This design was run with a modified .lib file in place of the original IHP SG13G2 PDK's. Gate delays, capacitances and power were changed (see the excerpt below), so these are not the results of the original IHP SG13G2. The PDK's .lef, .gds and wire RC files are unchanged.

## config.mk

```make
export PLATFORM = ihp-sg13g2
export DESIGN_NAME = axil_irq_ctrl
export DESIGN_NICKNAME = d
export VERILOG_FILES = /design/src/rtl/irq_ctrl_pkg.sv /design/src/rtl/irq_sync_edge.sv /design/src/rtl/axil_irq_ctrl.sv
export SDC_FILE = /design/constraint.sdc
export NUM_CORES = 1
export LEC_CHECK = 0
export BUFFER_PORTS_ARGS = -buffer_cell sg13g2_buf_2
export CAP_MARGIN = 15
export CORE_MARGIN = 30
export CORE_UTILIZATION = 30
export CTS_BUF_LIST = sg13g2_buf_8 sg13g2_buf_16
export DETAILED_ROUTE_END_ITERATION = 7
export LIB_FILES = /design/modified/sg13g2_stdcell_typ_1p20V_25C.lib
export SLEW_MARGIN = 15
export SYNTH_ARGS = -nofsm -noshare
export SYNTH_HDL_FRONTEND = slang
export SYNTH_SLANG_ARGS = --single-unit
```

## constraint.sdc

```tcl
create_clock -name i_clk -period 1.68 [get_ports i_clk]
set_clock_uncertainty 0.1 [all_clocks]
set_input_delay 0.168 -clock i_clk [delete_from_list [all_inputs] [get_ports i_clk]]
set_output_delay 0.168 -clock i_clk [all_outputs]
set_load 0.03 [all_outputs]
```

## src/rtl/irq_ctrl_pkg.sv

```systemverilog
// Shared definitions for the AXI-Lite interrupt controller: register indices,
// response codes and small bit-manipulation helpers.
package irq_ctrl_pkg;

    typedef logic [2:0] reg_idx_t;

    // Word index taken from address bits [4:2]
    localparam reg_idx_t REG_PENDING  = 3'd0;
    localparam reg_idx_t REG_ENABLE   = 3'd1;
    localparam reg_idx_t REG_EDGE_SEL = 3'd2;
    localparam reg_idx_t REG_CLAIM    = 3'd3;
    localparam reg_idx_t REG_RAW      = 3'd4;

    localparam logic [1:0] RESP_OKAY   = 2'b00;
    localparam logic [1:0] RESP_SLVERR = 2'b10;

    function automatic logic [4:0] lowest_set(input logic [31:0] v);
        logic [4:0] idx;
        idx = 5'd0;
        for (int i = 31; i >= 0; i--) begin
            if (v[i]) idx = i[4:0];
        end
        return idx;
    endfunction

    function automatic logic [31:0] strb_mask(input logic [3:0] strb);
        return {{8{strb[3]}}, {8{strb[2]}}, {8{strb[1]}}, {8{strb[0]}}};
    endfunction

endpackage

```

## src/rtl/irq_sync_edge.sv

```systemverilog
// Two-flop synchronizer for the raw sources plus a history flop; the rising
// edge indication is registered so edge-mode pending lags level mode by one.
module irq_sync_edge #(
    parameter int NUM_IRQ = 8
) (
    input  logic               i_clk,
    input  logic               i_rst_n,
    input  logic [NUM_IRQ-1:0] i_src,
    output logic [NUM_IRQ-1:0] o_s,
    output logic [NUM_IRQ-1:0] o_rise
);

    logic [NUM_IRQ-1:0] r_sync1;
    logic [NUM_IRQ-1:0] r_sync2;
    logic [NUM_IRQ-1:0] r_prev;
    logic [NUM_IRQ-1:0] r_rise;

    always_ff @(posedge i_clk or negedge i_rst_n) begin
        if (!i_rst_n) begin
            r_sync1 <= '0;
            r_sync2 <= '0;
            r_prev  <= '0;
            r_rise  <= '0;
        end else begin
            r_sync1 <= i_src;
            r_sync2 <= r_sync1;
            r_prev  <= r_sync2;
            r_rise  <= r_sync2 & ~r_prev;
        end
    end

    assign o_s    = r_sync2;
    assign o_rise = r_rise;

endmodule

```

## src/rtl/axil_irq_ctrl.sv

```systemverilog
// AXI-Lite interrupt controller: latches synchronized sources into PENDING,
// masks with ENABLE and drives a single registered irq to the core.
module axil_irq_ctrl
    import irq_ctrl_pkg::*;
#(
    parameter int NUM_IRQ    = 8,
    parameter int ADDR_WIDTH = 8,
    parameter int DATA_WIDTH = 32,
    parameter int STRB_WIDTH = 4
) (
    input  logic                  i_clk,
    input  logic                  i_rst_n,
    input  logic [NUM_IRQ-1:0]    i_src,
    output logic                  o_irq,
    input  logic [ADDR_WIDTH-1:0] i_awaddr,
    input  logic [2:0]            i_awprot,
    input  logic                  i_awvalid,
    output logic                  o_awready,
    input  logic [DATA_WIDTH-1:0] i_wdata,
    input  logic [STRB_WIDTH-1:0] i_wstrb,
    input  logic                  i_wvalid,
    output logic                  o_wready,
    output logic [1:0]            o_bresp,
    output logic                  o_bvalid,
    input  logic                  i_bready,
    input  logic [ADDR_WIDTH-1:0] i_araddr,
    input  logic [2:0]            i_arprot,
    input  logic                  i_arvalid,
    output logic                  o_arready,
    output logic [DATA_WIDTH-1:0] o_rdata,
    output logic [1:0]            o_rresp,
    output logic                  o_rvalid,
    input  logic                  i_rready
);

    localparam int PAD = 32 - NUM_IRQ;

    logic [NUM_IRQ-1:0] w_s;
    logic [NUM_IRQ-1:0] w_rise;

    irq_sync_edge #(.NUM_IRQ(NUM_IRQ)) u_sync (
        .i_clk   (i_clk),
        .i_rst_n (i_rst_n),
        .i_src   (i_src),
        .o_s     (w_s),
        .o_rise  (w_rise)
    );

    logic [NUM_IRQ-1:0] r_pending;
    logic [NUM_IRQ-1:0] r_enable;
    logic [NUM_IRQ-1:0] r_edge_sel;
    logic               r_irq;
    logic               r_bvalid;
    logic [1:0]         r_bresp;
    logic               r_rvalid;
    logic [1:0]         r_rresp;
    logic [31:0]        r_rdata;

    reg_idx_t           w_widx;
    reg_idx_t           w_ridx;
    logic               w_wr_acc;
    logic               w_rd_acc;
    logic [31:0]        w_strb32;
    logic [31:0]        w_wbits32;
    logic [NUM_IRQ-1:0] w_lmask;
    logic [NUM_IRQ-1:0] w_wbits;
    logic [NUM_IRQ-1:0] w_clr;
    logic [NUM_IRQ-1:0] w_pe;
    logic [31:0]        w_claim;
    logic [31:0]        w_rd_data;
    logic [1:0]         w_rd_resp;
    logic [1:0]         w_wr_resp;

    assign w_widx   = i_awaddr[4:2];
    assign w_ridx   = i_araddr[4:2];

    // Readies are gated by reset so nothing handshakes while rst is low
    assign w_wr_acc  = i_awvalid & i_wvalid & ~r_bvalid & i_rst_n;
    assign w_rd_acc  = i_arvalid & ~r_rvalid & i_rst_n;
    assign o_awready = w_wr_acc;
    assign o_wready  = w_wr_acc;
    assign o_arready = ~r_rvalid & i_rst_n;

    assign w_strb32  = strb_mask(i_wstrb);
    assign w_wbits32 = i_wdata & w_strb32;
    assign w_lmask   = w_strb32[NUM_IRQ-1:0];
    assign w_wbits   = w_wbits32[NUM_IRQ-1:0];
    assign w_clr     = (w_wr_acc && (w_widx == REG_PENDING)) ? w_wbits : '0;

    assign w_pe      = r_pending & r_enable;
    assign w_claim   = {|w_pe, 26'd0, lowest_set({{PAD{1'b0}}, w_pe})};
    assign w_wr_resp = (w_widx > REG_RAW) ? RESP_SLVERR : RESP_OKAY;

    always_comb begin
        w_rd_data = '0;
        w_rd_resp = RESP_OKAY;
        case (w_ridx)
            REG_PENDING:  w_rd_data = {{PAD{1'b0}}, r_pending};
            REG_ENABLE:   w_rd_data = {{PAD{1'b0}}, r_enable};
            REG_EDGE_SEL: w_rd_data = {{PAD{1'b0}}, r_edge_sel};
            REG_CLAIM:    w_rd_data = w_claim;
            REG_RAW:      w_rd_data = {{PAD{1'b0}}, w_s};
            default:      w_rd_resp = RESP_SLVERR;
        endcase
    end

    always_ff @(posedge i_clk or negedge i_rst_n) begin
        if (!i_rst_n) begin
            r_pending  <= '0;
            r_enable   <= '0;
            r_edge_sel <= '0;
            r_irq      <= 1'b0;
        end else begin
            // Edge bits: a new rise beats a same-cycle clear. Level bits follow s.
            r_pending <= (r_edge_sel & (w_rise | (r_pending & ~w_clr)))
                       | (~r_edge_sel & w_s);
            r_irq     <= |w_pe;
            if (w_wr_acc && (w_widx == REG_ENABLE))
                r_enable <= (r_enable & ~w_lmask) | w_wbits;
            if (w_wr_acc && (w_widx == REG_EDGE_SEL))
                r_edge_sel <= (r_edge_sel & ~w_lmask) | w_wbits;
        end
    end

    always_ff @(posedge i_clk or negedge i_rst_n) begin
        if (!i_rst_n) begin
            r_bvalid <= 1'b0;
            r_bresp  <= RESP_OKAY;
            r_rvalid <= 1'b0;
            r_rresp  <= RESP_OKAY;
            r_rdata  <= '0;
        end else begin
            if (w_wr_acc) begin
                r_bvalid <= 1'b1;
                r_bresp  <= w_wr_resp;
            end else if (r_bvalid && i_bready) begin
                r_bvalid <= 1'b0;
            end
            if (w_rd_acc) begin
                r_rvalid <= 1'b1;
                r_rresp  <= w_rd_resp;
                r_rdata  <= w_rd_data;
            end else if (r_rvalid && i_rready) begin
                r_rvalid <= 1'b0;
            end
        end
    end

    assign o_irq    = r_irq;
    assign o_bvalid = r_bvalid;
    assign o_bresp  = r_bresp;
    assign o_rvalid = r_rvalid;
    assign o_rresp  = r_rresp;
    assign o_rdata  = r_rdata;

    logic w_unused;
    assign w_unused = &{1'b0, i_awprot, i_arprot,
                        i_awaddr[ADDR_WIDTH-1:5], i_awaddr[1:0],
                        i_araddr[ADDR_WIDTH-1:5], i_araddr[1:0],
                        w_strb32[31:NUM_IRQ], w_wbits32[31:NUM_IRQ]};

endmodule

```

## ihp-sg13g2_excerpts/config.mk

```make
# Excerpt of ihp-sg13g2/config.mk
# A value set with ?= is a default, which the design's own settings replace.
export DONT_USE_CELLS += \
sg13g2_lgcp_1 \
sg13g2_sighold \
sg13g2_slgcp_1 \
sg13g2_dfrbp_2
export IO_PLACER_V ?= Metal2
export IO_PLACER_H ?= Metal3
export MIN_ROUTING_LAYER    ?= Metal2
export MAX_ROUTING_LAYER    ?= Metal5
```

## ihp-sg13g2_excerpts/tech.lef

```lef
# Excerpt of ihp-sg13g2/lef/sg13g2_tech.lef
LAYER Metal1
  TYPE ROUTING ;
  DIRECTION HORIZONTAL ;
  PITCH 0.42 ;
  WIDTH 0.16 ;
END Metal1
LAYER Metal2
  TYPE ROUTING ;
  DIRECTION VERTICAL ;
  PITCH 0.48 ;
  WIDTH 0.20 ;
END Metal2
LAYER Metal3
  TYPE ROUTING ;
  DIRECTION HORIZONTAL ;
  PITCH 0.42 ;
  WIDTH 0.20 ;
END Metal3
LAYER Metal4
  TYPE ROUTING ;
  DIRECTION VERTICAL ;
  PITCH 0.48 ;
  WIDTH 0.20 ;
END Metal4
LAYER Metal5
  TYPE ROUTING ;
  DIRECTION HORIZONTAL ;
  PITCH 0.42 ;
  WIDTH 0.20 ;
END Metal5
# Excerpt of ihp-sg13g2/lef/sg13g2_stdcell.lef
SITE CoreSite
  CLASS CORE ;
  SIZE 0.48 BY 3.78 ;
END CoreSite
```

## ihp-sg13g2_excerpts/setRC.tcl

```tcl
# Excerpt of ihp-sg13g2/setRC.tcl
# kohm/um and pF/um, for estimates until the routed wires are extracted.
set_layer_rc -layer Metal2 -resistance 2.53519E-03 -capacitance 1.69121E-04
set_layer_rc -layer Metal3 -resistance 1.54329E-03 -capacitance 1.82832E-04
set_layer_rc -layer Metal4 -resistance 6.31424E-04 -capacitance 1.66454E-04
set_layer_rc -layer Metal5 -resistance 6.84051E-04 -capacitance 8.57431E-05
set_wire_rc -signal -resistance 2.07259E-03 -capacitance 1.73072E-04
set_wire_rc -clock -resistance 2.48603E-03 -capacitance 1.44812E-04
```

## ihp-sg13g2_excerpts/modified/cells.lib

```liberty
/* Modified .lib (not the original IHP SG13G2 values) */
/* An excerpt, not the whole library; the values are the modified ones that the flow read. Cells:
   for some kinds of gate, the type with the most total area after synthesis of the first run. Some
   cells of the worst setup path after synthesis of the first run are included. Delay tables are
   given for some arcs of that path, cut to the rows and columns near its slews and loads. Of an
   arc's conditions, only those that set its delay on the path are kept. Further tables are
   examples, with their first few index points only. Other cells, attributes and tables are omitted.
   */
/* /design/modified/sg13g2_stdcell_typ_1p20V_25C.lib (modified) */
library (sg13g2_stdcell_typ_1p20V_25C) {
  delay_model : table_lookup;
  capacitive_load_unit (1,pf);
  leakage_power_unit : "1pW";
  time_unit : "1ns";
  voltage_unit : "1V";
  nom_voltage : 1.2;
  power_lut_template (POWER_7x7ds1) {
    variable_1 : input_transition_time;
    variable_2 : total_output_net_capacitance;
  }
  lu_table_template (TIMING_DELAY_7x7ds1) {
    variable_1 : input_net_transition;
    variable_2 : total_output_net_capacitance;
  }
  power_lut_template (passive_POWER_7x1ds1) {
    variable_1 : input_transition_time;
  }
  cell (sg13g2_a21oi_1) {
    area : 9.072;
    cell_leakage_power : 104.174;
    pin (Y) {
      direction : "output";
      function : "!((A1*A2)+B1)";
      max_capacitance : 0.3;
      timing () {
        related_pin : "A1";
        timing_sense : negative_unate;
        timing_type : combinational;
        cell_rise (TIMING_DELAY_7x7ds1) {
          index_1 ("0.0186, 0.0966");
          index_2 ("0.001, 0.0234, 0.039");
          values ( \
            "0.055354, 0.21087, 0.317108", \
            "0.0857244, 0.249171, 0.35591" \
          );
        }
      }
      internal_power () {
        related_pin : "B1";
        rise_power (POWER_7x7ds1) {
          index_1 ("0.0186, 0.0966, 0.174");
          index_2 ("0.001, 0.0234");
          values ( \
            "0.00240321, 0.0028827", \
            "0.00233951, 0.00261601", \
            "0.00250454, 0.00253398" \
          );
        }
      }
    }
    pin (A1) {
      direction : "input";
      capacitance : 0.00244128;
    }
    pin (A2) {
      direction : "input";
      capacitance : 0.00247009;
    }
    pin (B1) {
      direction : "input";
      capacitance : 0.00233141;
    }
  }
  cell (sg13g2_and2_1) {
    area : 9.072;
    cell_leakage_power : 122.473;
    pin (X) {
      direction : "output";
      function : "(A*B)";
      max_capacitance : 0.3;
      timing () {
        related_pin : "A";
        timing_sense : positive_unate;
        timing_type : combinational;
        cell_rise (TIMING_DELAY_7x7ds1) {
          index_1 ("0.0186, 0.0966, 0.174");
          index_2 ("0.001, 0.0234, 0.039");
          values ( \
            "0.0543639, 0.110767, 0.146604", \
            "0.0807595, 0.137961, 0.173735", \
            "0.098081, 0.15596, 0.191919" \
          );
        }
      }
    }
    pin (A) {
      direction : "input";
      capacitance : 0.00302565;
    }
    pin (B) {
      direction : "input";
      capacitance : 0.00301798;
    }
  }
  cell (sg13g2_buf_1) {
    area : 7.2576;
    cell_leakage_power : 135.69;
    pin (X) {
      direction : "output";
      function : "A";
      max_capacitance : 0.3;
    }
    pin (A) {
      direction : "input";
      capacitance : 0.00221812;
    }
  }
  cell (sg13g2_buf_4) {
    area : 14.5152;
    pin (X) {
      direction : "output";
      function : "A";
      max_capacitance : 1.2;
      timing () {
        related_pin : "A";
        timing_sense : positive_unate;
        timing_type : combinational;
        cell_fall (TIMING_DELAY_7x7ds1) {
          index_1 ("0.0186, 0.0966");
          index_2 ("0.001, 0.0936");
          values ( \
            "0.0661913, 0.134245", \
            "0.105836, 0.174958" \
          );
        }
      }
    }
    pin (A) {
      direction : "input";
      capacitance : 0.00362811;
    }
  }
  cell (sg13g2_dfrbpq_1) {
    area : 48.9888;
    cell_leakage_power : 709.617;
    pin (Q) {
      direction : "output";
      function : "IQ";
      max_capacitance : 0.3;
      timing () {
        related_pin : "CLK";
        timing_sense : non_unate;
        timing_type : rising_edge;
        cell_fall (TIMING_DELAY_7x7ds1) {
          index_1 ("0.0186, 0.0966, 0.174");
          index_2 ("0.0234, 0.039, 0.0648");
          values ( \
            "0.200753, 0.233982, 0.288825", \
            "0.236979, 0.270339, 0.325153", \
            "0.261223, 0.294546, 0.349343" \
          );
        }
      }
    }
    pin (CLK) {
      direction : "input";
      capacitance : 0.00335131;
      internal_power () {
        rise_power (passive_POWER_7x1ds1) {
          index_1 ("0.0186, 0.0966");
          values ( \
            "0.0143608, 0.0138587" \
          );
        }
      }
    }
    pin (D) {
      direction : "input";
      capacitance : 0.00171774;
    }
    pin (RESET_B) {
      direction : "input";
      capacitance : 0.00615486;
    }
    ff (IQ,IQN) {
      clear : "RESET_B'";
      clocked_on : "CLK";
      next_state : "D";
    }
  }
  cell (sg13g2_inv_1) {
    area : 5.4432;
    cell_leakage_power : 42.8422;
    pin (Y) {
      direction : "output";
      function : "!(A)";
      max_capacitance : 0.3;
      timing () {
        related_pin : "A";
        timing_sense : negative_unate;
        timing_type : combinational;
        cell_rise (TIMING_DELAY_7x7ds1) {
          index_1 ("0.0186, 0.0966");
          index_2 ("0.001, 0.0234");
          values ( \
            "0.0191252, 0.0789541", \
            "0.0370451, 0.118462" \
          );
        }
      }
    }
    pin (A) {
      direction : "input";
      capacitance : 0.00240866;
    }
  }
  cell (sg13g2_mux2_1) {
    area : 18.144;
    cell_leakage_power : 263.583;
    pin (X) {
      direction : "output";
      function : "(!S*A0)+(S*A1)";
      max_capacitance : 0.3;
      timing () {
        related_pin : "S";
        timing_sense : negative_unate;
        timing_type : combinational;
        when : "(A0 * !A1)";
        cell_fall (TIMING_DELAY_7x7ds1) {
          index_1 ("0.3294, 0.6408");
          index_2 ("0.001, 0.0234");
          values ( \
            "0.281965, 0.365101", \
            "0.338205, 0.421372" \
          );
        }
      }
      internal_power () {
        related_pin : "S";
        rise_power (POWER_7x7ds1) {
          index_1 ("0.0186, 0.0966, 0.174");
          index_2 ("0.001, 0.0234, 0.039");
          values ( \
            "0.0121629, 0.0126729, 0.0127097", \
            "0.0120405, 0.0125246, 0.0126029", \
            "0.0119987, 0.0123879, 0.0124705" \
          );
        }
      }
    }
    pin (A0) {
      direction : "input";
      capacitance : 0.00258591;
    }
    pin (A1) {
      direction : "input";
      capacitance : 0.00268269;
    }
    pin (S) {
      direction : "input";
      capacitance : 0.00469679;
    }
  }
  cell (sg13g2_nand2_1) {
    area : 7.2576;
    cell_leakage_power : 91.8075;
    pin (Y) {
      direction : "output";
      function : "!(A*B)";
      max_capacitance : 0.3;
    }
    pin (A) {
      direction : "input";
      capacitance : 0.00242418;
    }
    pin (B) {
      direction : "input";
      capacitance : 0.00250162;
    }
  }
  cell (sg13g2_nand2b_2) {
    area : 14.5152;
    pin (Y) {
      direction : "output";
      function : "!(!A_N*B)";
      max_capacitance : 0.6;
      timing () {
        related_pin : "A_N";
        timing_sense : positive_unate;
        timing_type : combinational;
        cell_fall (TIMING_DELAY_7x7ds1) {
          index_1 ("0.0966, 0.174, 0.3294");
          index_2 ("0.001, 0.0468");
          values ( \
            "0.119939, 0.222098", \
            "0.145568, 0.248985", \
            "0.183466, 0.289314" \
          );
        }
      }
    }
    pin (A_N) {
      direction : "input";
      capacitance : 0.00184773;
    }
    pin (B) {
      direction : "input";
      capacitance : 0.00471715;
    }
  }
  cell (sg13g2_nor2b_1) {
    area : 9.072;
    cell_leakage_power : 88.5754;
    pin (Y) {
      direction : "output";
      function : "!(A+!B_N)";
      max_capacitance : 0.3;
    }
    pin (A) {
      direction : "input";
      capacitance : 0.00283578;
    }
    pin (B_N) {
      direction : "input";
      capacitance : 0.00219795;
    }
  }
  cell (sg13g2_nor4_2) {
    area : 21.7728;
    pin (Y) {
      direction : "output";
      function : "!(A+B+C+D)";
      max_capacitance : 0.6;
      timing () {
        related_pin : "C";
        timing_sense : negative_unate;
        timing_type : combinational;
        cell_rise (TIMING_DELAY_7x7ds1) {
          index_1 ("0.0186, 0.0966, 0.174");
          index_2 ("0.001, 0.0468");
          values ( \
            "0.129915, 0.520439", \
            "0.163534, 0.557533", \
            "0.186134, 0.592022" \
          );
        }
      }
    }
    pin (A) {
      direction : "input";
      capacitance : 0.00558611;
    }
    pin (B) {
      direction : "input";
      capacitance : 0.00554565;
    }
    pin (C) {
      direction : "input";
      capacitance : 0.0055019;
    }
    pin (D) {
      direction : "input";
      capacitance : 0.00536795;
    }
  }
  cell (sg13g2_o21ai_1) {
    area : 9.072;
    cell_leakage_power : 124.107;
    pin (Y) {
      direction : "output";
      function : "!((A1+A2)*B1)";
      max_capacitance : 0.3;
      timing () {
        related_pin : "A1";
        timing_sense : negative_unate;
        timing_type : combinational;
        cell_rise (TIMING_DELAY_7x7ds1) {
          index_1 ("0.0186, 0.0966, 0.174");
          index_2 ("0.001, 0.0234");
          values ( \
            "0.0594889, 0.199028", \
            "0.08486, 0.227868", \
            "0.101357, 0.252551" \
          );
        }
      }
    }
    pin (A1) {
      direction : "input";
      capacitance : 0.0034727;
    }
    pin (A2) {
      direction : "input";
      capacitance : 0.00344082;
    }
    pin (B1) {
      direction : "input";
      capacitance : 0.00330592;
    }
  }
  cell (sg13g2_or2_1) {
    area : 9.072;
    cell_leakage_power : 94.2139;
    pin (X) {
      direction : "output";
      function : "(A+B)";
      max_capacitance : 0.3;
      timing () {
        related_pin : "B";
        timing_sense : positive_unate;
        timing_type : combinational;
        cell_fall (TIMING_DELAY_7x7ds1) {
          index_1 ("0.0186, 0.0966");
          index_2 ("0.001, 0.0234");
          values ( \
            "0.0997789, 0.174922", \
            "0.136853, 0.213" \
          );
        }
      }
    }
    pin (A) {
      direction : "input";
      capacitance : 0.00291312;
    }
    pin (B) {
      direction : "input";
      capacitance : 0.0027106;
    }
  }
  cell (sg13g2_tielo) {
    area : 7.2576;
    cell_leakage_power : 35.8658;
    pin (L_LO) {
      direction : "output";
      function : "0";
    }
  }
}
```

The following results are with the modified .lib, not the original.
Word level (Yosys, flattened, before mapping)
Index checks and enable logic that the tools add are counted.
{"block": "totals", "regBits": 95, "output_inout_bits": 42, "wordCells": 71}
{"block": "op_classes", "eq_ne": 6, "mux": 16, "n_reduce_logical": 11, "bitwise": 24, "magnitude_cmp": 1}
{"cell": "$pmux W32 S5", "n": 1}
{"cell": "$and A8 B8 Y8", "n": 8}
{"cell": "$mux W5", "n": 7}
{"cell": "$not A8 Y8", "n": 4}
{"cell": "$or A8 B8 Y8", "n": 4}
{"cell": "$eq A3 B2 Y1 const B", "n": 3}
{"cell": "$mux W8", "n": 1}
{"cell": "$reduce_or A8 Y1", "n": 1}
{"cell": "$and A1 B1 Y1", "n": 6}
{"cell": "$eq A3 B1 Y1 const B", "n": 2}
{"cell": "$logic_not A3 Y1", "n": 2}
{"cell": "$logic_and A1 B1 Y1", "n": 5}
{"cell": "$reduce_or A5 Y1", "n": 1}
{"cell": "$mux W1", "n": 4}
{"cell": "$mux W2", "n": 2}
{"cell": "$reduce_bool A2 Y1", "n": 2}
{"cell": "$eq A3 B3 Y1 const B", "n": 1}
{"cell": "$gt A3 B3 Y1 const B", "n": 1}
{"cell": "$mux W3", "n": 1}
{"cell": "$not A1 Y1", "n": 2}

Depth between registers and ports, before layout
Gate-level depths: netlist of the first run.
{"block": "depth", "depth_word": 10, "mapped_depth": 7, "mapped_depth_nobuf": 5}

Cells and area by module
From an unflattened synthesis of the first run, not the netlist that was laid out.
{"block": "unflattened", "hier_cells": 274, "area_unflattened_um2": 5478.9}
{"mod": "axil_irq_ctrl", "area_per_inst_um2": 3809.7, "n_inst": 1, "seq_area_each_um2": 1861.6, "cells_per_inst": 234}
{"mod": "irq_sync_edge", "area_per_inst_um2": 1669.2, "n_inst": 1, "seq_area_each_um2": 1567.6, "cells_per_inst": 40}

Worst setup path after synthesis of the first run
Ideal clock, no wire load.
{"block": "synth_timing", "path_type": "reg2reg", "start": "register r_bvalid, in the netlist o_bvalid", "end": "register r_edge_sel[0]", "period_less_slack_ns": 1.558, "slack_ns": 0.122, "setup_ns": 0.122, "n_path_buf": 1, "t_arrival_ns": 1.336, "stages_incl_launch_ff": 6, "path_cell_list": "dfrbpq_1 -> nand2b_2 -> or2_1 -> buf_4 -> nor4_2 -> mux2_1"}
{"block": "synth_via", "elab_chain_cells": 4}
{"element": "from (decl)", "line": "axil_irq_ctrl.sv:53", "rtl": "logic r_bvalid;"}
{"element": "from (signal assigned)", "line": "axil_irq_ctrl.sv:127", "rtl": "r_bvalid <= 1'b0;"}
{"element": "from (signal assigned)", "line": "axil_irq_ctrl.sv:134", "rtl": "r_bvalid <= 1'b1;"}
{"element": "from (signal assigned)", "line": "axil_irq_ctrl.sv:137", "rtl": "r_bvalid <= 1'b0;"}
{"element": "$not A1 Y1", "line": "axil_irq_ctrl.sv:78", "rtl": "assign w_wr_acc = i_awvalid & i_wvalid & ~r_bvalid & i_rst_n;"}
{"element": "$and A1 B1 Y1 (2 in series)", "line": "axil_irq_ctrl.sv:78"}
{"element": "$logic_and A1 B1 Y1", "line": "axil_irq_ctrl.sv:120", "rtl": "if (w_wr_acc && (w_widx == REG_EDGE_SEL))"}
{"element": "to (signal assigned)", "line": "axil_irq_ctrl.sv:121", "rtl": "r_edge_sel <= (r_edge_sel & ~w_lmask) | w_wbits;"}
{"element": "to (decl)", "line": "axil_irq_ctrl.sv:51", "rtl": "logic [NUM_IRQ-1:0] r_edge_sel;"}
No other way between the ends.
A chain may end at the register's enable or synchronous reset.

Worst setup path after layout of the first run
{"block": "layout_timing", "start": "input port i_awaddr[4]", "end": "register r_pending[2]"}
{"block": "layout_via", "elab_chain_cells": 8}
{"element": "from (decl)", "line": "axil_irq_ctrl.sv:15", "rtl": "input logic [ADDR_WIDTH-1:0] i_awaddr,"}
{"element": "$logic_not A3 Y1", "line": "axil_irq_ctrl.sv:88", "rtl": "assign w_clr = (w_wr_acc && (w_widx == REG_PENDING)) ? w_wbits : '0;"}
{"element": "$logic_and A1 B1 Y1", "line": "axil_irq_ctrl.sv:88"}
{"element": "$mux W8", "line": "axil_irq_ctrl.sv:88"}
{"element": "$not A8 Y8", "line": "axil_irq_ctrl.sv:115", "rtl": "r_pending <= (r_edge_sel & (w_rise | (r_pending & ~w_clr)))"}
{"element": "$and A8 B8 Y8", "line": "axil_irq_ctrl.sv:115"}
{"element": "$or A8 B8 Y8", "line": "axil_irq_ctrl.sv:115"}
{"element": "$and A8 B8 Y8", "line": "axil_irq_ctrl.sv:115"}
{"element": "$or A8 B8 Y8", "line": "axil_irq_ctrl.sv:116", "rtl": "| (~r_edge_sel & w_s);"}
{"element": "to (signal assigned)", "line": "axil_irq_ctrl.sv:115"}
{"element": "to (decl)", "line": "axil_irq_ctrl.sv:49", "rtl": "logic [NUM_IRQ-1:0] r_pending;"}
No other way between the ends.

Cells and area after synthesis of the first run, for the excerpt's cell types
{"lib_cell": "dfrbpq_1", "n": 70, "total_area_um2": 3429.2}
{"lib_cell": "mux2_1", "n": 21, "total_area_um2": 381.0}
{"lib_cell": "a21oi_1", "n": 31, "total_area_um2": 281.2}
{"lib_cell": "buf_1", "n": 32, "total_area_um2": 232.2}
{"lib_cell": "nand2_1", "n": 20, "total_area_um2": 145.2}
{"lib_cell": "nor2b_1", "n": 14, "total_area_um2": 127.0}
{"lib_cell": "o21ai_1", "n": 12, "total_area_um2": 108.9}
{"lib_cell": "inv_1", "n": 12, "total_area_um2": 65.3}
{"lib_cell": "nor4_2", "n": 3, "total_area_um2": 65.3}
{"lib_cell": "and2_1", "n": 5, "total_area_um2": 45.4}
{"lib_cell": "or2_1", "n": 3, "total_area_um2": 27.2}
{"lib_cell": "buf_4", "n": 1, "total_area_um2": 14.5}
{"lib_cell": "nand2b_2", "n": 1, "total_area_um2": 14.5}
{"lib_cell": "tielo", "n": 1, "total_area_um2": 7.3}
{"lib_cell": "types not in the excerpt (9)", "n": 42, "total_area_um2": 405.9}
{"lib_cell": "total", "n": 268, "total_area_um2": 5350.1}

Worst setup path after synthesis of the first run, arc by arc
Ideal clock, no wire load.
{"block": "synth_launch", "path_type": "reg2reg", "launch_clk_at_ns": 0.0000}
{"lib_cell": "dfrbpq_1", "arc": "CLK -> Q", "edges": "rise -> fall", "input_slew_ns": 0.0000, "load_cap_pF": 0.0342, "cell_delay_ns": 0.2151, "out_arrival_ns": 0.2151}
{"lib_cell": "nand2b_2", "arc": "A_N -> Y", "edges": "fall -> fall", "input_slew_ns": 0.1063, "load_cap_pF": 0.0082, "cell_delay_ns": 0.1393, "out_arrival_ns": 0.3543}
{"lib_cell": "or2_1", "arc": "B -> X", "edges": "fall -> fall", "input_slew_ns": 0.0408, "load_cap_pF": 0.0035, "cell_delay_ns": 0.1187, "out_arrival_ns": 0.4730}
{"lib_cell": "buf_4", "arc": "A -> X", "edges": "fall -> fall", "input_slew_ns": 0.0345, "load_cap_pF": 0.0223, "cell_delay_ns": 0.0900, "out_arrival_ns": 0.5630}
{"lib_cell": "nor4_2", "arc": "C -> Y", "edges": "fall -> rise", "input_slew_ns": 0.0343, "load_cap_pF": 0.0379, "cell_delay_ns": 0.4520, "out_arrival_ns": 1.0150}
{"lib_cell": "mux2_1", "arc": "S -> X", "edges": "rise -> fall", "input_slew_ns": 0.5293, "load_cap_pF": 0.0017, "cell_delay_ns": 0.3208, "out_arrival_ns": 1.3358}
{"block": "synth_capture", "t_arrival_ns": 1.3358, "t_required_ns": 1.4582, "slack_ns": 0.1224}

The following results are with the modified .lib, not the original.
==> metrics.csv, run 1 <==
metric;value;unit
status;finished, violations left;
violations;max-fanout violations;
htreeDepth;4;
vias;2102;
intPower;4.71;mW
ys_ff_latch;70;
die_area;37500;µm²
cts_made_buffers;17;
power_switching_share;0.160;
maxCapViolations;0;
syn-instance-count;268;
multiInputGateArea;1600;µm²
register_area;3430;µm²
core-area;17600;µm²
slew_violations;0;
portBuffers;46;
p_comb_frac;0.072;
cp-start-kind;input pin;
cp_data_required_time;1.77;ns
power_density;799;nW/µm²
track_usage;0.0409;
ys.warnings.count;1;
overflow;0;
crit_type;in -> reg;
first_pass_iters;4;
setup_viol;0;
synth_area;5350;µm²
ys_seq_area_frac;0.641;
nWellTaps;0;
fillCellCount;1069;
yosys.cell_types.count;23;
io_pins;115;
rsz0062_at_grt;no;
route.detailed.drc;0;
fin_crit_sh;0.837;
drv_fanout;1;
antenna_found_initial;0;
dpl.hpwl;8.45;mm
clk_latency;0.32;ns
drt_iter0_drc;90;
total_power;5.60;mW
final_hold_viol_count;0;
gp_congestion;0.534;
postCtsSetupBuffers;0;
rr_worst_depth;5;
p_sw;0.895;mW
die_h;194;µm
final_nets;441;
rows;35;
clock_sinks;70;
syn_to_final_growth;31.1;%
cp-end-kind;flip-flop;
p_leak;500;nW
worst_pin_slew;0.269;ns
grt_pass1_wl;16.3;mm
n_antenna_cell;0;
clkPwrFrac;0.352;
die_w;194;µm
max_slew_margin;0.893;
clk_path_buf_depth;2;
hold_path.class;in -> reg;
grt_pass1_vias;2262;
grt_max_degree;17;
wl;10.7;mm
crit_arrival;1.50;ns
worst-path-max-fanout;8;
timing.fmax;711;MHz
worstHoldPathCells;3;
wire_per_inst;28.6;µm
drive_above_1_share;0.184;
cts_root_buf;buf_8;
worst_ir_drop_vdd;0.00521;V
antenna_left;0;
start_util;0.304;
p_seq_frac;0.576;
cts_tree;built;
tns;0;ns
syn_avg_cell_area;20.0;µm²
clkTransAtPathRegs;0.03;ns
layout_min_cycle_time;1.41;ns
viasPerCell;5.59;
==> final timing paths <==
path / startpoint / to / slack [ns]
setup / recovery: i_awaddr[4] / r_pending[2]$_DFF_PN0_ / 0.27
hold / removal: i_araddr[3] / o_rresp[1]$_DFFE_PN0P_ / 0.05
setup reg to reg: o_bvalid$_DFFE_PN0P_ / r_edge_sel[6]$_DFFE_PN0P_ / 0.31
hold reg to reg: u_sync.r_sync1[5]$_DFF_PN0_ / u_sync.o_s[5]$_DFF_PN0_ / 0.07
max in group asynchronous: i_rst_n / r_pending[0]$_DFF_PN0_ / 0.62
min in group asynchronous: i_rst_n / u_sync.r_sync1[5]$_DFF_PN0_ / 0.18
==> per-layer routing <==
metal,track usage,vias up,wire (µm)
Metal5,0,-,0
Metal4,0,0,116
Metal3,0.0673,28,4850
Metal2,0.0997,930,5780
Metal1,-,1144,-
==> layout by cell type, fill, tap and decap left out, drive strengths merged <==
cell and instances:
buf 86, dfrbpq 70, a21oi 31, tielo 25, inv 22, mux2 21
dlygate4sd3 21, nand2 20, nor2b 14, a22oi 14, nor2 13, o21ai 12
and2 5, nor4 5, nand2b 4, or2 3, nand4 3, nand3 2
nor3 2, a221oi 2, a21o 1
==> state kept, by name (all words and copies together) (netlist names), 8 cells and up <==
name / count
r_enable: 8
r_pending: 8
o_rdata: 9
u_sync.o_rise: 8
r_edge_sel: 8
u_sync.r_sync1: 8
u_sync.o_s: 8
u_sync.r_prev: 8
==> cells in the mapped netlist <==
cell | count | area, µm²
buf_1 | 32 | 232
a221oi_1 | 2 | 29.0
a21oi_1 | 31 | 281
buf_4 | 1 | 14.5
inv_1 | 12 | 65.3
o21ai_1 | 12 | 109
dfrbpq_1 | 70 | 3430
nand2b_2 | 1 | 14.5
nand4_1 | 3 | 32.7
nand2b_1 | 3 | 27.2
a21o_1 | 1 | 12.7
nor2b_1 | 14 | 127
mux2_1 | 21 | 381
tielo | 1 | 7.26
nor4_1 | 2 | 21.8
and2_1 | 5 | 45.4
a22oi_1 | 14 | 152
nand3_1 | 2 | 18.1
nor3_1 | 2 | 18.1
nor2_1 | 13 | 94.3
nor4_2 | 3 | 65.3
or2_1 | 3 | 27.2
nand2_1 | 20 | 145
==> per-stage QoR <==
stage	instance area, µm²	instances	util	worst slack, ns	hold WS [ns]
finish	7010	376	0.399	0.274	0.0534
global route	7010	376	0.399	0.165	0.0437
CTS	7010	376	0.399	0.275	0.0445
detailed placement	5870	328	0.333	0.138	0.0776
global placement	5870	328	0.333	0.170	0.0774
floorplan	5520	292	-	0.122	0.0770
==> worst max-delay path, stage by stage <==
cell and delay (ns):
dlygate4sd3_1 0.38, buf_2 0.08, nand2b_1 0.15, nor4_2 0.16, buf_1 0.26, nand2_1 0.10, a21oi_1 0.11, a21oi_1 0.10
==> power groups by stage <==
| stage | clock network (mW) | registers, mW | logic, mW |
|---|---|---|---|
| after CTS | 2.01 | 3.23 | 0.404 |
| after global routing | 2.08 | 3.24 | 0.442 |
| after global placement | 0 | 3.25 | 0.364 |
| after floorplan | 0 | 3.28 | 0.192 |
| after detailed placement | 0 | 3.25 | 0.373 |
| final | 1.98 | 3.23 | 0.401 |
==> cell families after synthesis <==
| group | count (synthesis) | synth area share |
|---|---|---|
| flops | 70 | 0.641 |
| compound gates | 60 | 0.109 |
| mux | 21 | 0.0712 |
| other cells | 1 | 0.00136 |
| buf+inv | 45 | 0.0583 |
| simple gates | 71 | 0.119 |
==> final cells by class <==
| class | count | share of cell area |
|---|---|---|
| Sequential cell | 70 | 0.489 |
| Clock inverter | 10 | 0.00776 |
| Inverter | 12 | 0.00931 |
| Clock buffer | 17 | 0.107 |
| Multi-Input combinational cell | 152 | 0.228 |
| Timing Repair Buffer | 90 | 0.133 |
| Tie cell | 25 | 0.0259 |
==> what timing repair did <==
action	4_1_cts	5_1_grt
gates resized for setup	0	0
hold buffers	21	0
hold endpoints to repair	28	0
(Power assumes the default switching activity.)
==> run 2, diff against run 1 <==
--- a/config.mk
+++ b/config.mk
@@ -5,6 +5,7 @@
 export SDC_FILE = /design/constraint.sdc
 export NUM_CORES = 1
 export LEC_CHECK = 0
+export ABC_AREA = 1
 export BUFFER_PORTS_ARGS = -buffer_cell sg13g2_buf_2
 export CAP_MARGIN = 15
 export CORE_MARGIN = 30
==> constraint.sdc (replaced) <==
create_clock -name i_clk -period 1.4 [get_ports i_clk]
set_clock_uncertainty 0.1 [all_clocks]
set_input_delay 0.14 -clock i_clk [delete_from_list [all_inputs] [get_ports i_clk]]
set_output_delay 0.14 -clock i_clk [all_outputs]
set_load 0.03 [all_outputs]
The following results are with the modified .lib, not the original.
==> run 2 against run 1 <==
The run still ends with max-fanout violations unresolved; global-route usage barely moved; utilization fell by 0.11 points; sequential cell count did not move; first-iteration DRC count rose by 31%; combinational power rose by 41%; clock power rose by 20%; highest routed layer unchanged.
==> metrics.csv, run 2 <==
metric;value;unit;change
grt_pass1_wl;17.8;mm;+9.0%
crit_arrival;1.25;ns;-0.25 ns
wire_per_inst;24.0;µm;-16%
final_hold_viol_count;0;;unchanged
rsz0062_at_grt;no;;
htreeDepth;4;;unchanged
max_stage_delay;0.40;ns;+0.02 ns
dp.cells;447;;+36%
largest_reg_flops;9;;unchanged
gp_congestion;0.546;;+2.1%
ys_ff_latch;70;;unchanged
violations;max-fanout violations;;
die_h;200;µm;+3.1%
n_antenna_cell;0;;unchanged
die_area;39800;µm²;+6.3%
layout_min_cycle_time;1.17;ns;
rows;36;;+2.9%
nWellTaps;0;;unchanged
synth_top_cell_area_share;0.587;;-0.0544
start_util;0.309;;+0.00444
first_pass_iters;4;;unchanged
ys_seq_area_frac;0.587;;-0.0544
pre_cts_slack;0.130;ns;-0.00856 ns
io_pins;115;;unchanged
finish.instance_area;7530;µm²;+7.4%
worst-path-max-fanout;7;;-1
final_cell_mix;nand2_1 (100), inv_1 (84), dfrbpq_1 (70);;
die_w;200;µm;+3.1%
crit_type;in -> reg;;
instances_no_fill;497;;+32%
grt_pass1_vias;2553;;+13%
synth_most_common_cell;nand2_1;;
netlist.top_cell.by_area;dfrbpq_1;;
vias;2521;;+20%
drv_fanout;1;;unchanged
fin_util;0.398;;-0.00105
final_common_cell;nand2_1;;
status;finished, violations left;;
wl;11.9;mm;+11%
timing.fmax;852;MHz;
cts_root_buf;buf_8;;
tns;0;ns;unchanged
antenna_left;0;;unchanged
setup_viol;0;;unchanged
crit_slowest_cell;dlygate4sd3_1;;
ys.flop_type;dfrbpq_1;;
synth.area.top_cells;dfrbpq_1 (59%), nand2_1 (12%), inv_1 (6.9%), nand2b_1 (5.9%), o21ai_1 (5.1%);;
power_density;904;nW/µm²;+13%
syn_avg_cell_area;15.2;µm²;-24%
worst_ir_drop_vdd;0.0250;V;+380%
maxCapViolations;0;;unchanged
yosys.cell_types.count;22;;-4.3%
top_layer;Metal4;;
overflow;0;;unchanged
dr_wl_metal3;5.41;mm;+12%
dpl.hpwl;9.28;mm;+9.8%
slew_violations;0;;unchanged
core-area;18900;µm²;+7.7%
syn_to_final_growth;28.8;%;
worst_pin_slew;0.287;ns;+0.0172 ns
clk_latency;0.31;ns;about the same
antenna_found_initial;0;;unchanged
fin_crit_sh;0.838;;
portBuffers;46;;unchanged
cp-start-kind;input pin;;
drive_above_1_share;0.149;;-0.0346
viasPerCell;5.07;;-9.3%
synth_common_cells;nand2_1 (100), inv_1 (74), dfrbpq_1 (70);;
p_leak;538;nW;+7.6%
track_usage;0.0414;;+0.000459
wl_metal2;6.39;mm;+10%
cts_made_buffers;17;;unchanged
dpl_cell_area;6350;µm²;+8.3%
fin_ws;0.227;ns;-0.0476 ns
max_slew_margin;0.886;;-0.00685
crit_path_cell_trace;dlygate4sd3_1 > buf_2 > nand2b_2 > inv_4 > nand4_1 > buf_1 > o21ai_1;;
cp_data_required_time;1.48;ns;-0.29 ns
wl_metal4;119;µm;+2.6%
postCtsSetupBuffers;0;;unchanged
ys.warnings.count;1;;unchanged
post_cts_resized;0;;unchanged
clock_sinks;70;;unchanged
clk_path_buf_depth;2;;unchanged
grt_max_degree;17;;unchanged
syn-instance-count;384;;+43%
clkTransAtPathRegs;0.03;ns;about the same
route.detailed.drc;0;;unchanged
hold_path.class;in -> reg;;
cts_tree;built;;
final_nets;562;;+27%
cp-end-kind;flip-flop;;
drt_iter0_drc;118;;+31%
synth_area;5850;µm²;+9.3%
==> run 2: layer usage <==
metal	vias up	GRT usage
Metal2	1104	0.0979
Metal3	36	0.0703
Metal5	-	0
Metal4	0	0
Metal1	1381	-
==> run 2: final timing paths <==
path                       slack (ns)                   startpoint                          end  cells past startpoint
setup / recovery                 0.23                  i_awaddr[4]      r_enable[3]$_DFFE_PN0P_                      7
hold / removal                   0.03                     i_wvalid       o_bresp[1]$_DFFE_PN0P_                      4
setup reg to reg                 0.23         o_bvalid$_DFFE_PN0P_      r_enable[3]$_DFFE_PN0P_                      7
hold reg to reg                  0.09  u_sync.r_sync1[7]$_DFF_PN0_      u_sync.o_s[7]$_DFF_PN0_                      0
max in group asynchronous        0.63                      i_rst_n       r_pending[6]$_DFF_PN0_                      4
min in group asynchronous        0.05                      i_rst_n  u_sync.r_sync1[3]$_DFF_PN0_                      2
==> run 2: cell families (layout without fill, tap and decap cells) <==
kind of cell	count (synthesis)	in the layout	share of synthesized area
and+or+nand+nor	171	171	0.240
buffers and inverters	108	197	0.119
AOI/OAI and AO/OA	34	34	0.0528
other	1	25	0.00124
DFF	70	70	0.587
==> run 2: report_power, final <==
part	total (mW)	switching, mW	internal (mW)
Sequential	3.86	0.0735	3.79
Clock	2.38	0.727	1.66
Combinational	0.567	0.355	0.212
==> run 2: critical path, delay by kind of cell <==
| family | cells | cell delay [ns] |
|---|---|---|
| buf+inv | 4 | 0.72 |
| compound gates | 1 | 0.09 |
| simple gates | 2 | 0.31 |
==> run 2: timing repair <==
action,CTS,global route
endpoints found under the hold margin,28,0
hold buffers,23,0
setup endpoints to repair,0,0
==> run 2: area by class of cell <==
class | count | area, µm²
fill | 1178 | 11400
sequential | 70 | 3430
multi-input combinational | 205 | 1710
timing repair buffer | 93 | 973
clock buffer | 17 | 749
inverter | 77 | 432
tie | 25 | 181
clock inverter | 10 | 54.4
==> run 2: stage by stage <==
| step | hold WS, ns | power (mW) |
|---|---|---|
| finish | 0.0330 | 6.81 |
| global route | 0.0164 | 7.02 |
| CTS | 0.00201 | 6.86 |
| detailed placement | 0.0776 | 4.42 |
| global placement | 0.0773 | 4.40 |
| floorplan | 0.0709 | 4.21 |
==> run 3, diff against run 2 <==
--- a/config.mk
+++ b/config.mk
@@ -5,7 +5,7 @@
 export SDC_FILE = /design/constraint.sdc
 export NUM_CORES = 1
 export LEC_CHECK = 0
-export ABC_AREA = 1
+export ABC_AREA = 0
 export BUFFER_PORTS_ARGS = -buffer_cell sg13g2_buf_2
 export CAP_MARGIN = 15
 export CORE_MARGIN = 30
==> constraint.sdc (replaced) <==
create_clock -name i_clk -period 1 [get_ports i_clk]
set_clock_uncertainty 0.1 [all_clocks]
set_input_delay 0.1 -clock i_clk [delete_from_list [all_inputs] [get_ports i_clk]]
set_output_delay 0.1 -clock i_clk [all_outputs]
set_load 0.03 [all_outputs]
The following results are with the modified .lib, not the original.
==> run 3 against run 2 <==
Setup slack worse by 0.48 ns; power is 42% higher; via count is 8.4% lower; final cell count is 13% lower; the run ends with max-fanout violations, negative setup slack unresolved; sequential cell count stayed put; worst hold slack worse by 0.0064 ns; critical path depth is 2 lower; first-iteration DRC count is 18% lower.
==> metrics.csv, run 3 (synthesis gave the netlist of run 1 again) <==
metric;value;unit;change
status;finished, violations left;;
violations;max-fanout violations, negative setup slack;;
track_usage;0.0426;;+0.00120
r2r_start;o_bvalid$_DFFE_PN0P_;;
hold_path.class;in -> reg;;
slew_violations;0;;unchanged
rr_worst_depth;5;;-2
gr-usage-metal3;0.0738;;+0.00346
drt_iter0_drc;97;;-18%
antenna_left;0;;unchanged
setup_viol;29;;+29
p_leak;488;nW;-9.4%
portBuffers;46;;unchanged
crit_arrival;1.34;ns;+0.09 ns
grtUsagemetal4;0;;unchanged
cp_data_required_time;1.09;ns;-0.39 ns
cp-end-kind;flip-flop;;
nWellTaps;0;;unchanged
antenna_found_initial;0;;unchanged
clock_sinks;70;;unchanged
worstHoldPathCells;4;;unchanged
fin_crit_sh;1.25;;
fillCellCount;1015;;-14%
drive_above_1_share;0.305;;+0.156
htreeDepth;4;;unchanged
timing.fmax;800;MHz;
top_usage_layer;Metal2;;
final_hold_viol_count;0;;unchanged
final_nets;491;;-13%
largest_reg_flops;9;;unchanged
vias;2310;;-8.4%
clk_latency;0.31;ns;about the same
grt_max_degree;17;;unchanged
final_common_cell;dfrbpq_1;;
fin_ws;-0.250;ns;-0.476 ns
syn_to_final_growth;46.1;%;
layout_min_cycle_time;1.25;ns;
fin_util;0.444;;+0.0469
critical_path.endpoint;r_enable[7]$_DFFE_PN0P_;;
first_pass_iters;4;;unchanged
crit_start;o_bvalid$_DFFE_PN0P_;;
rows;35;;-2.8%
regToRegEndpoint;r_enable[7]$_DFFE_PN0P_;;
maxCapViolations;0;;unchanged
grt_pass1_vias;2503;;-2.0%
gp_congestion;0.536;;-1.8%
drv_fanout;1;;unchanged
cts_made_buffers;17;;unchanged
overflow;0;;unchanged
core-area;17600;µm²;-7.1%
rsz0062_at_grt;yes;;
cts_root_buf;buf_8;;
crit_type;reg -> reg;;
worst_pin_slew;0.289;ns;+0.00193 ns
grt_use_metal2;0.0989;;+0.00106
power_density;1230;nW/µm²;+36%
final_cell_mix;dfrbpq_1 (67), buf_2 (53), buf_1 (53);;
wire_per_inst;26.8;µm;+12%
worst-path-max-fanout;8;;+1
worst_ir_drop_vdd;0.0245;V;-1.9%
cp-start-kind;flip-flop;;
clkTransAtPathRegs;0.03;ns;about the same
max_slew_margin;0.885;;about the same
dpl.hpwl;9.00;mm;-3.0%
clk_path_buf_depth;2;;unchanged
grt_pass1_wl;17.3;mm;-3.0%
holdWs;0.0266;ns;-0.00640 ns
start_util;0.304;;-0.00444
viasPerCell;5.37;;+5.9%
io_pins;115;;unchanged
route.detailed.drc;0;;unchanged
die_w;194;µm;-3.0%
cts_tree;built;;
wl;11.5;mm;-3.3%
die_h;194;µm;-3.0%
n_antenna_cell;0;;unchanged
die_area;37500;µm²;-6.0%
r2r_slack;-0.25;ns;-0.48 ns
-- run 3: metrics by stage --
stage	TNS (ns)	total power, mW	area, µm²	cells	setup WS (ns)
final	-5.60	9.65	7820	430	-0.250
after global routing	-7.72	9.93	7820	430	-0.312
after detailed placement	-14.65	6.18	6330	375	-0.293
after CTS	-5.86	9.66	7630	427	-0.264
after global placement	-14.04	6.16	6330	375	-0.301
after floorplan	-9.75	5.87	5650	292	-0.545
-- run 3: critical path, cell delays in order (launching register included) --
cell and delay, ns:
dfrbpq_2 0.17, nand2b_2 0.10, or2_1 0.16, nor4_2 0.24, buf_8 0.16, mux2_1 0.20
-- run 3: layout make-up --
class	count	area, µm²	share of cell area
sequential	70	3430	0.439
multi-input combinational	152	1800	0.230
timing repair buffer	140	1500	0.191
clock buffer	17	749	0.0958
tie	25	181	0.0232
inverter	12	78.0	0.00998
clock inverter	14	76.2	0.00975
-- run 3: where the power goes --
group	total (mW)	switching (mW)	internal, mW
logic	0.868	0.472	0.396
registers	5.41	0.0994	5.31
clock network	3.37	1.04	2.33
total	9.65	1.61	8.03
-- run 3: what timing repair did --
| action | in CTS | in global routing |
|---|---|---|
| endpoints found under the hold margin | 38 | 0 |
| pin swaps | 9 | 9 |
| endpoints found under the setup margin | 29 | 48 |
| resized for setup | 27 | 29 |
| setup buffers | 1 | 3 |
| hold buffers | 21 | 0 |
-- run 3: per-layer routing --
| layer | wire length [µm] | up-vias |
|---|---|---|
| Metal1 | - | 1248 |
| Metal2 | 5830 | 1030 |
| Metal5 | 1 | - |
| Metal3 | 5570 | 30 |
| Metal4 | 123 | 2 |
-- run 3: worst min-delay path by stage --
stage          slack (ns)                           to                        start
2_1_floorplan        0.03  u_sync.r_sync1[0]$_DFF_PN0_                     i_src[0]
3_3_place_gp         0.08      u_sync.o_s[3]$_DFF_PN0_  u_sync.r_sync1[3]$_DFF_PN0_
3_5_place_dp         0.08      u_sync.o_s[0]$_DFF_PN0_  u_sync.r_sync1[0]$_DFF_PN0_
4_1_cts             0.009       o_rdata[3]$_DFFE_PN0P_                  i_araddr[3]
5_1_grt              0.03       o_rresp[1]$_DFFE_PN0P_                  i_araddr[3]
6_report             0.03       o_rresp[1]$_DFFE_PN0P_                  i_araddr[3]
